## config.mk

```make
export PLATFORM = asap7
export DESIGN_NAME = c17_lane_pipe
export DESIGN_NICKNAME = d
export VERILOG_FILES = /design/src/rtl/c17_lane_pipe.sv
export SDC_FILE = /design/constraint.sdc
export NUM_CORES = 1
export LEC_CHECK = 0
export BUFFER_PORTS_ARGS = -buffer_cell BUFx2_ASAP7_75t_R
export CORE_MARGIN = 2
export CORE_UTILIZATION = 50
export CORNER = BC
export CTS_BUF_LIST = BUFx8_ASAP7_75t_R
export DETAILED_ROUTE_END_ITERATION = 7
export PLACE_DENSITY = 0.77
export SLEW_MARGIN = 15
export SYNTH_ARGS = -nofsm -noshare
export SYNTH_HDL_FRONTEND = slang
export SYNTH_SLANG_ARGS = --single-unit
export TNS_END_PERCENT = 5
```

## constraint.sdc

```tcl
# times in ps, capacitances in fF
create_clock -name clk -period 310 [get_ports clk]
set_clock_uncertainty 5 [all_clocks]
set_input_delay 15.5 -clock clk [delete_from_list [all_inputs] [get_ports clk]]
set_output_delay 15.5 -clock clk [all_outputs]
set_load 1 [all_outputs]
```

## src/rtl/c17_lane_pipe.sv

```systemverilog
// c17_lane_pipe: multi-lane C17 evaluator behind an elastic valid/ready pipeline, with MISR signature and result counter.
// Build with FAULT_INJ_EN defined to add per-lane stuck-at fault injection ports (fi_en, fi_lane, fi_net, fi_val).
module c17_lane_pipe #(
   parameter int LANES = 4,
   parameter int PIPE = 2,
   parameter int SIG_W = 16,
   parameter logic [SIG_W-1:0] POLY = SIG_W'(16'hB400),
   parameter int CNT_W = 16
) (
`ifdef FAULT_INJ_EN
   input  logic fi_en,
   input  logic [4:0] fi_lane,
   input  logic [2:0] fi_net,
   input  logic fi_val,
`endif
   input  logic clk,
   input  logic rst,
   input  logic in_valid,
   output logic in_ready,
   input  logic [5*LANES-1:0] in_data,
   output logic out_valid,
   input  logic out_ready,
   output logic [2*LANES-1:0] out_data,
   input  logic sig_en,
   input  logic sig_clr,
   output logic [SIG_W-1:0] signature,
   output logic [CNT_W-1:0] res_count
);
   localparam int DW = 2*LANES;
   localparam int NCH = (DW + SIG_W - 1) / SIG_W;
   // fm is a one-hot mask of the net forced to fv; downstream gates see the forced value
   function automatic logic [1:0] c17(input logic [4:0] g, input logic [5:0] fm, input logic fv);
      logic n7, n8, n9, n11, g22, g23;
      n7 = fm[0] ? fv : ~(g[2] & g[0]);
      n8 = fm[1] ? fv : ~(g[3] & g[2]);
      n9 = fm[2] ? fv : ~(n8 & g[1]);
      n11 = fm[3] ? fv : ~(n8 & g[4]);
      g22 = fm[4] ? fv : ~(n9 & n7);
      g23 = fm[5] ? fv : ~(n11 & n9);
      return {g23, g22};
   endfunction
   logic [DW-1:0] f;
   for (genvar k = 0; k < LANES; k++) begin : g_lane
`ifdef FAULT_INJ_EN
      logic [5:0] fm;
      assign fm = (fi_en && fi_lane == 5'(k) && fi_net < 3'd6) ? 6'd1 << fi_net : 6'd0;
      assign f[2*k +: 2] = c17(in_data[5*k +: 5], fm, fi_val);
`else
      assign f[2*k +: 2] = c17(in_data[5*k +: 5], 6'd0, 1'b0);
`endif
   end
   logic [PIPE-1:0] full, ld;
   for (genvar s = 0; s < PIPE; s++) begin : g_st
      logic vq, vi;
      logic [DW-1:0] dq, di;
      if (s == 0) begin : g_head
         assign vi = in_valid;
         assign di = f;
      end else begin : g_body
         assign vi = g_st[s-1].vq;
         assign di = g_st[s-1].dq;
      end
      // a stage can load if it or any stage ahead of it has room, or the sink drains this cycle
      assign ld[s] = out_ready || !(&full[PIPE-1:s]);
      assign full[s] = vq;
      always_ff @(posedge clk or posedge rst)
         if (rst) begin
            vq <= 1'b0;
            dq <= '0;
         end else if (ld[s]) begin
            vq <= vi;
            dq <= di;
         end
   end
   assign in_ready = ld[0];
   assign out_valid = full[PIPE-1];
   assign out_data = g_st[PIPE-1].dq;
   logic [NCH*SIG_W-1:0] ext;
   logic [SIG_W-1:0] fold, sig_nxt;
   logic hs;
   assign ext = (NCH*SIG_W)'(out_data);
   assign hs = out_valid && out_ready;
   always_comb begin
      fold = '0;
      for (int i = 0; i < NCH; i++) fold = fold ^ ext[i*SIG_W +: SIG_W];
      sig_nxt = (signature >> 1) ^ (signature[0] ? POLY : '0) ^ fold;
   end
   always_ff @(posedge clk or posedge rst)
      if (rst) begin
         signature <= '0;
         res_count <= '0;
      end else if (sig_clr) begin
         signature <= '0;
         res_count <= '0;
      end else if (hs) begin
         if (sig_en) signature <= sig_nxt;
         if (!(&res_count)) res_count <= res_count + 1'b1;
      end
endmodule
```

==> flow_summary.toml, run 1 <==
[drt]
vias = 3019
first_pass_iters = 3
antenna_left = 0
routed_wl_um = 844
wl_per_cell_um = 1.82
drc = 0
vias_per_cell = 6.49
first_iter_violations = 92

[timing]
fin_crit_ps = 223
finalHoldViolCount = 5
min_period_over_period_pct = 72.0
timing.fmax_ghz = 4.48
rsz0062_at_grt = "no"
whs_ps = -1.70
final_max_slew_viol_count = 0
setup_slack_ps = 86.7
worst_slew_pin_slew_ps = 135
setup-tns-final_ps = 0
slew_headroom_pct = 57.8
setup_viol = 0

[clock_network]
cts_tree = "built"
cts_sinks = 50
cts_root_buf = "BUFx8"
clock_path_buffers = 2
htree_num_levels = 2
worstSkewPairLatency_ps = 38
path_clk_slew_ps = 15
numCtsBuffers = 5

[global_route]
gr-usage-m3_pct = 11.9
grt_pass1_wl_mm = 1.34
m4_usage_pct = 2.86
overflow = 0
grt_usage_pct = 6.07
use_m2_pct = 13.1
gr-max-usage-layer = "M2"
grt_max_degree = 51
first_global_vias = 2706

[logic_synthesis]
yosysMostFrequentCell = "INVx1"
yosysSeqAreaShare_pct = 47.5
synthArstFlopShare_pct = 100
ys.flop_type = "DFFASRHQNx1"
ys_top_cells_by_area = "DFFASRHQNx1, OA211x2, NAND2x1"
ys_warn_count = 1
synthAdderAreaFrac_pct = 0
synth_largest_area_cell = "DFFASRHQNx1"
synth_comb_area_leader = "simple AND/OR/NAND/NOR gates"
ys_ff_latch = 50
synth-simple-area-share_pct = 21.2
synth_compound_gate_area_share_pct = 17.8
synth_xor_area_share_pct = 4.42
ys_top_cells_by_count = "INVx1, DFFASRHQNx1, NAND2x1"
synth_cells = 277
synthDistinctLibCells = 30
synthesis.area_um2 = 39.9
synthDominantCellAreaShare_pct = 47.5
avgSynthCellArea_um2 = 0.144

[power_and_ir_drop]
vdd_drop_max_mv = 3.23
power.density_nw_per_um2 = 10200
leakagePower_uw = 0.0243

[floorplanning]
die_x_um = 12.9
io_pins = 68
core_um2 = 76.5
die_area_um2 = 167
initial_utilization_pct = 52.2
die-height_um = 12.9
row_count = 32

[worst_hold_path]
min_path_type = "in2async"

[flow_run]
drv_cap = 0

[place]
portBuffers = 67
gp_congestion = 0.538
dp_hpwl_um = 631
pre_cts_slack_ps = 91.6

[finish]
area_growth_pct = 24.8
layout-drive-gt1-share_pct = 40.1
nNetsFinal = 426
antenna_cells = 0

[run_status]
status = "finished, violations left"
violations = "hold timing"

[setup_path]
worstPathArrival_ps = 243
crit_required_ps = 330
critPathLaunchType = "register"
cp_max_fo = 12
crit_type = "reg2reg"
ff2ff_path_depth = 4
cp-end-kind = "register"
## worst paths after layout
kind	slack (ps)	end	start
min in group clk	-0.6	out_valid	out_ready
max	87	res_count[7]	res_count[0]
min reg2reg	37	out_valid	g_st[0].vq
min	-2	res_count[7]	rst
max reg2reg	87	res_count[7]	res_count[0]
max in group asynchronous	263	res_count[14]	rst
## layout make-up
class / count / area (um^2)
Multi-Input combinational cell: 157 / 17.3
Tie cell: 50 / 2.19
Fill cell: 417 / 26.7
Timing Repair Buffer: 81 / 5.96
Clock buffer: 5 / 0.875
Inverter: 55 / 2.43
Tap cell: 64 / 1.87
Clock inverter: 3 / 0.248
Sequential cell: 50 / 19.0
## per-layer routing
metal / routed length [um] / up-vias
M4: 112 / 36
M2: 301 / 1637
M3: 396 / 213
M5: 33 / 0
M7: 0 / -
M1: - / 1133
M6: 0 / 0
## metrics by stage
| step | instance area (um^2) | utilization (%) | hold slack, ps | power [uW] | instances |
|---|---|---|---|---|---|
| floorplan | 42.1 | - | 15.1 | 311 | 326 |
| global placement | 48.0 | 62.7 | 26.7 | 343 | 447 |
| detailed placement | 48.0 | 62.7 | 26.9 | 344 | 447 |
| CTS | 49.8 | 65.1 | 0.167 | 511 | 465 |
| global route | 49.8 | 65.1 | 1.35 | 524 | 465 |
| finish | 49.8 | 65.1 | -1.70 | 509 | 465 |
## power by group
part | internal [uW] | switching (uW) | total, uW | leakage [uW]
Clock | 79.1 | 87.2 | 166 | 0.000940
Sequential | 195 | 18.5 | 214 | 0.00548
Combinational | 68.2 | 61.2 | 129 | 0.0179
## kinds of logic (layout without fill, tap and decap cells)
group | Yosys count | count (layout)
AOI/OAI and AO/OA | 59 | 59
xor gates and xnor gates | 11 | 11
buffers and inverters | 69 | 144
DFF | 50 | 50
other | 1 | 50
and+or+nand+nor | 87 | 87
## registers in the layout, indices dropped and copies added, names as in the netlist
register and count:
g_st.dq 8, g_st.vq 1, out_data 8, out_valid 1, res_count 16, signature 16
## what timing repair did
action                                 4_1_cts  5_1_grt
resized for setup                            0        0
endpoints found under the hold margin        5        0
hold buffers                                10        0
setup buffers                                0        0
## worst max-delay path, stage by stage (launching register included)
cell and delay [ps]:
DFFASRHQNx1 58, OR4x1 51, OR3x2 38, NOR2x1 35
OR3x2 20
## cells in the final DEF (no fill, tap or decap), types with 2 or more instances in the layout
master / n
AND5x1: 4
OR2x2: 2
BUFx3: 4
OA21x2: 13
XNOR2x2: 11
DFFASRHQNx1: 50
OR3x2: 12
AND3x1: 3
TIEHIx1: 50
AOI211x1: 7
AND2x2: 3
OA211x2: 26
AO21x1: 6
NOR3x1: 2
BUFx8: 5
OR4x1: 4
OR3x1: 2
OR5x1: 2
INVx2: 3
NOR2x1: 7
BUFx2: 77
AND4x1: 12
NAND2x1: 31
AO221x1: 6
INVx1: 53
Note: power is estimated with default switching activity, not from simulation.
==> run 2: changes to the inputs <==
--- a/config.mk
+++ b/config.mk
@@ -11,7 +11,7 @@
 export CORNER = BC
 export CTS_BUF_LIST = BUFx8_ASAP7_75t_R
 export DETAILED_ROUTE_END_ITERATION = 7
-export PLACE_DENSITY = 0.77
+export PLACE_DENSITY = 0.8
 export SLEW_MARGIN = 15
 export SYNTH_ARGS = -nofsm -noshare
 export SYNTH_HDL_FRONTEND = slang
==> constraint.sdc (replaced) <==
# times in ps, capacitances in fF
create_clock -name clk -period 189 [get_ports clk]
set_clock_uncertainty 5 [all_clocks]
set_input_delay 9.45 -clock clk [delete_from_list [all_inputs] [get_ports clk]]
set_output_delay 9.45 -clock clk [all_outputs]
set_load 1 [all_outputs]
==> run 2 against run 1 <==
  * Sequential power increased by 62%
  * Via count rose by 4.1%
  * The run now ends clean
  * Non-clock buffer count is 29 higher
  * Combinational power is 78% higher
  * Setup slack got worse by 83 ps
  * Die area is the same
  * Core utilization grew 3.8 points
  * Critical path depth grew 1
  * Sequential cell count is the same
  * First-iteration DRC count shrank 15%
==> flow_summary.toml, run 2 (synthesized netlist as in run 1, its figures left out) <==
[setup_path]
r2r_setup_slack_ps = 4
timing.rr.end = "res_count[10]"
timing.critical_path.to = "res_count[10]"
critPathLaunch = "res_count[0]"
critPathSlowestCell = "DFFASRHQNx1"
crit_required_ps = 217
crit_path_cell_trace = "OR4x1 -> BUFx6f -> OR4x1 -> OA211x2 -> OR3x2"
timing.rr.start = "res_count[0]"
cp_common_cell = "OR4x1"
ff2ff_path_depth = 5
cp_max_fo = 6
crit_type = "reg2reg"
cp-end-kind = "register"
worstPathArrival_ps = 213
critPathLaunchType = "register"
cpPeakStageDelay_ps = 43

[finish]
layout-drive-gt1-share_pct = 44.7
fin_util_pct = 68.9
layout.cells.most_common = "BUFx2"
area_growth_pct = 32.0
fillers = 427
nNetsFinal = 455
largestRegisters = "res_count (16), signature (16)"
final_cell_mix = "BUFx2, INVx1, DFFASRHQNx1, TIEHIx1, NAND2x1"
antenna_cells = 0

[drt]
wl_per_cell_um = 1.73
drc = 0
antenna_left = 0
vias_per_cell = 6.36
first_pass_iters = 4
vias = 3144
first_iter_violations = 78
routed_wl_um = 856

[clock_network]
htree_num_levels = 2
numCtsBuffers = 5
path_clk_slew_ps = 14
clock_path_buffers = 2
cts_tree = "built"
cts_root_buf = "BUFx8"
worstSkewPairLatency_ps = 38
cts_sinks = 50

[worst_hold_path]
hp-start = "sig_clr"
min_path_type = "in2reg"

[timing]
final_max_slew_viol_count = 0
timing.fmax_ghz = 5.40
rsz0062_at_grt = "no"
whs_ps = 2.76
setup_viol = 0
slew_headroom_pct = 61.5
fin_crit_ps = 185
worst_slew_pin_slew_ps = 123
finalHoldViolCount = 0
min_period_over_period_pct = 97.9

[flow_run]
drv_cap = 0

[power_and_ir_drop]
power.density_nw_per_um2 = 16000
leakagePower_uw = 0.0278
vdd_drop_max_mv = 4.70

[global_route]
grt_max_degree = 51
first_global_vias = 2873
grt_usage_pct = 6.33
overflow = 0
grt_pass1_wl_mm = 1.39

[run_status]
status = "complete, no violations"

[floorplanning]
die_x_um = 12.9
core_um2 = 76.5
row_count = 32
die-height_um = 12.9
initial_utilization_pct = 52.2
io_pins = 68
die_area_um2 = 167

[place]
portBuffers = 67
dp_hpwl_um = 659
gp_congestion = 0.561
==> run 2: changes by cell type in the layout (fill, tap and decap cells not counted), sizes merged <==
cell     delta
CKINVDC     +1
INV         -1
BUF        +29
==> run 2: stage by stage <==
step | power (uW) | worst slack, ps | area [um^2] | instances | setup TNS (ps)
floorplan | 510 | -5.45 | 42.1 | 326 | -54.4
global placement | 571 | 3.84 | 49.9 | 467 | 0
detailed placement | 574 | 1.15 | 49.9 | 467 | 0
CTS | 844 | 0.788 | 52.4 | 490 | 0
global route | 869 | 0.538 | 52.7 | 494 | 0
finish | 843 | 3.93 | 52.7 | 494 | 0
==> run 2: metal layers <==
metal	GRT usage (%)	routed length, um	vias up
M5	1.76	27	0
M1	-	-	1191
M4	3.52	122	35
M7	0	0	-
M3	12.4	411	242
M2	13.4	294	1676
M6	0	0	0
==> run 2: worst max-delay path: cells and delay by family (launching register included) <==
kind	cells	cell delay, ps
compound gates	1	24
buf+inv	1	18
flops	1	43
simple gates	3	88
==> run 2: worst min path at each step <==
| stage | to | slack [ps] | cells after the start |
|---|---|---|---|
| 2_1_floorplan | g_st[0].vq | 9 | 1 |
| 3_3_place_gp | g_st[0].vq | 21 | 2 |
| 3_5_place_dp | g_st[0].vq | 21 | 2 |
| 4_1_cts | out_valid | 1 | 3 |
| 5_1_grt | res_count[8] | 2 | 3 |
| 6_report | res_count[8] | 3 | 3 |
==> run 2: final cells by class <==
type / instances / area [um^2] / share of cell area (%)
clock inverter: 3 / 0.437 / 0.830
sequential: 50 / 19.0 / 36.0
timing repair buffer: 110 / 8.53 / 16.2
clock buffer: 5 / 0.875 / 1.66
tap: 64 / 1.87 / 3.54
tie: 50 / 2.19 / 4.15
multi-input combinational: 157 / 17.4 / 33.1
inverter: 55 / 2.43 / 4.62
==> run 2: power by group <==
group	switching [uW]	internal [uW]	total (uW)	leakage [uW]
Sequential	26.7	320	347	0.00548
Clock	137	129	266	0.000920
Combinational	108	123	230	0.0213
==> run 2: what timing repair did <==
item                                    4_1_cts  5_1_grt
pin swaps                                     0        1
endpoints found under the setup margin        6        2
gates resized for setup                       2        0
endpoints found under the hold margin        10        2
hold buffers                                 15        1
setup buffers                                 0        3
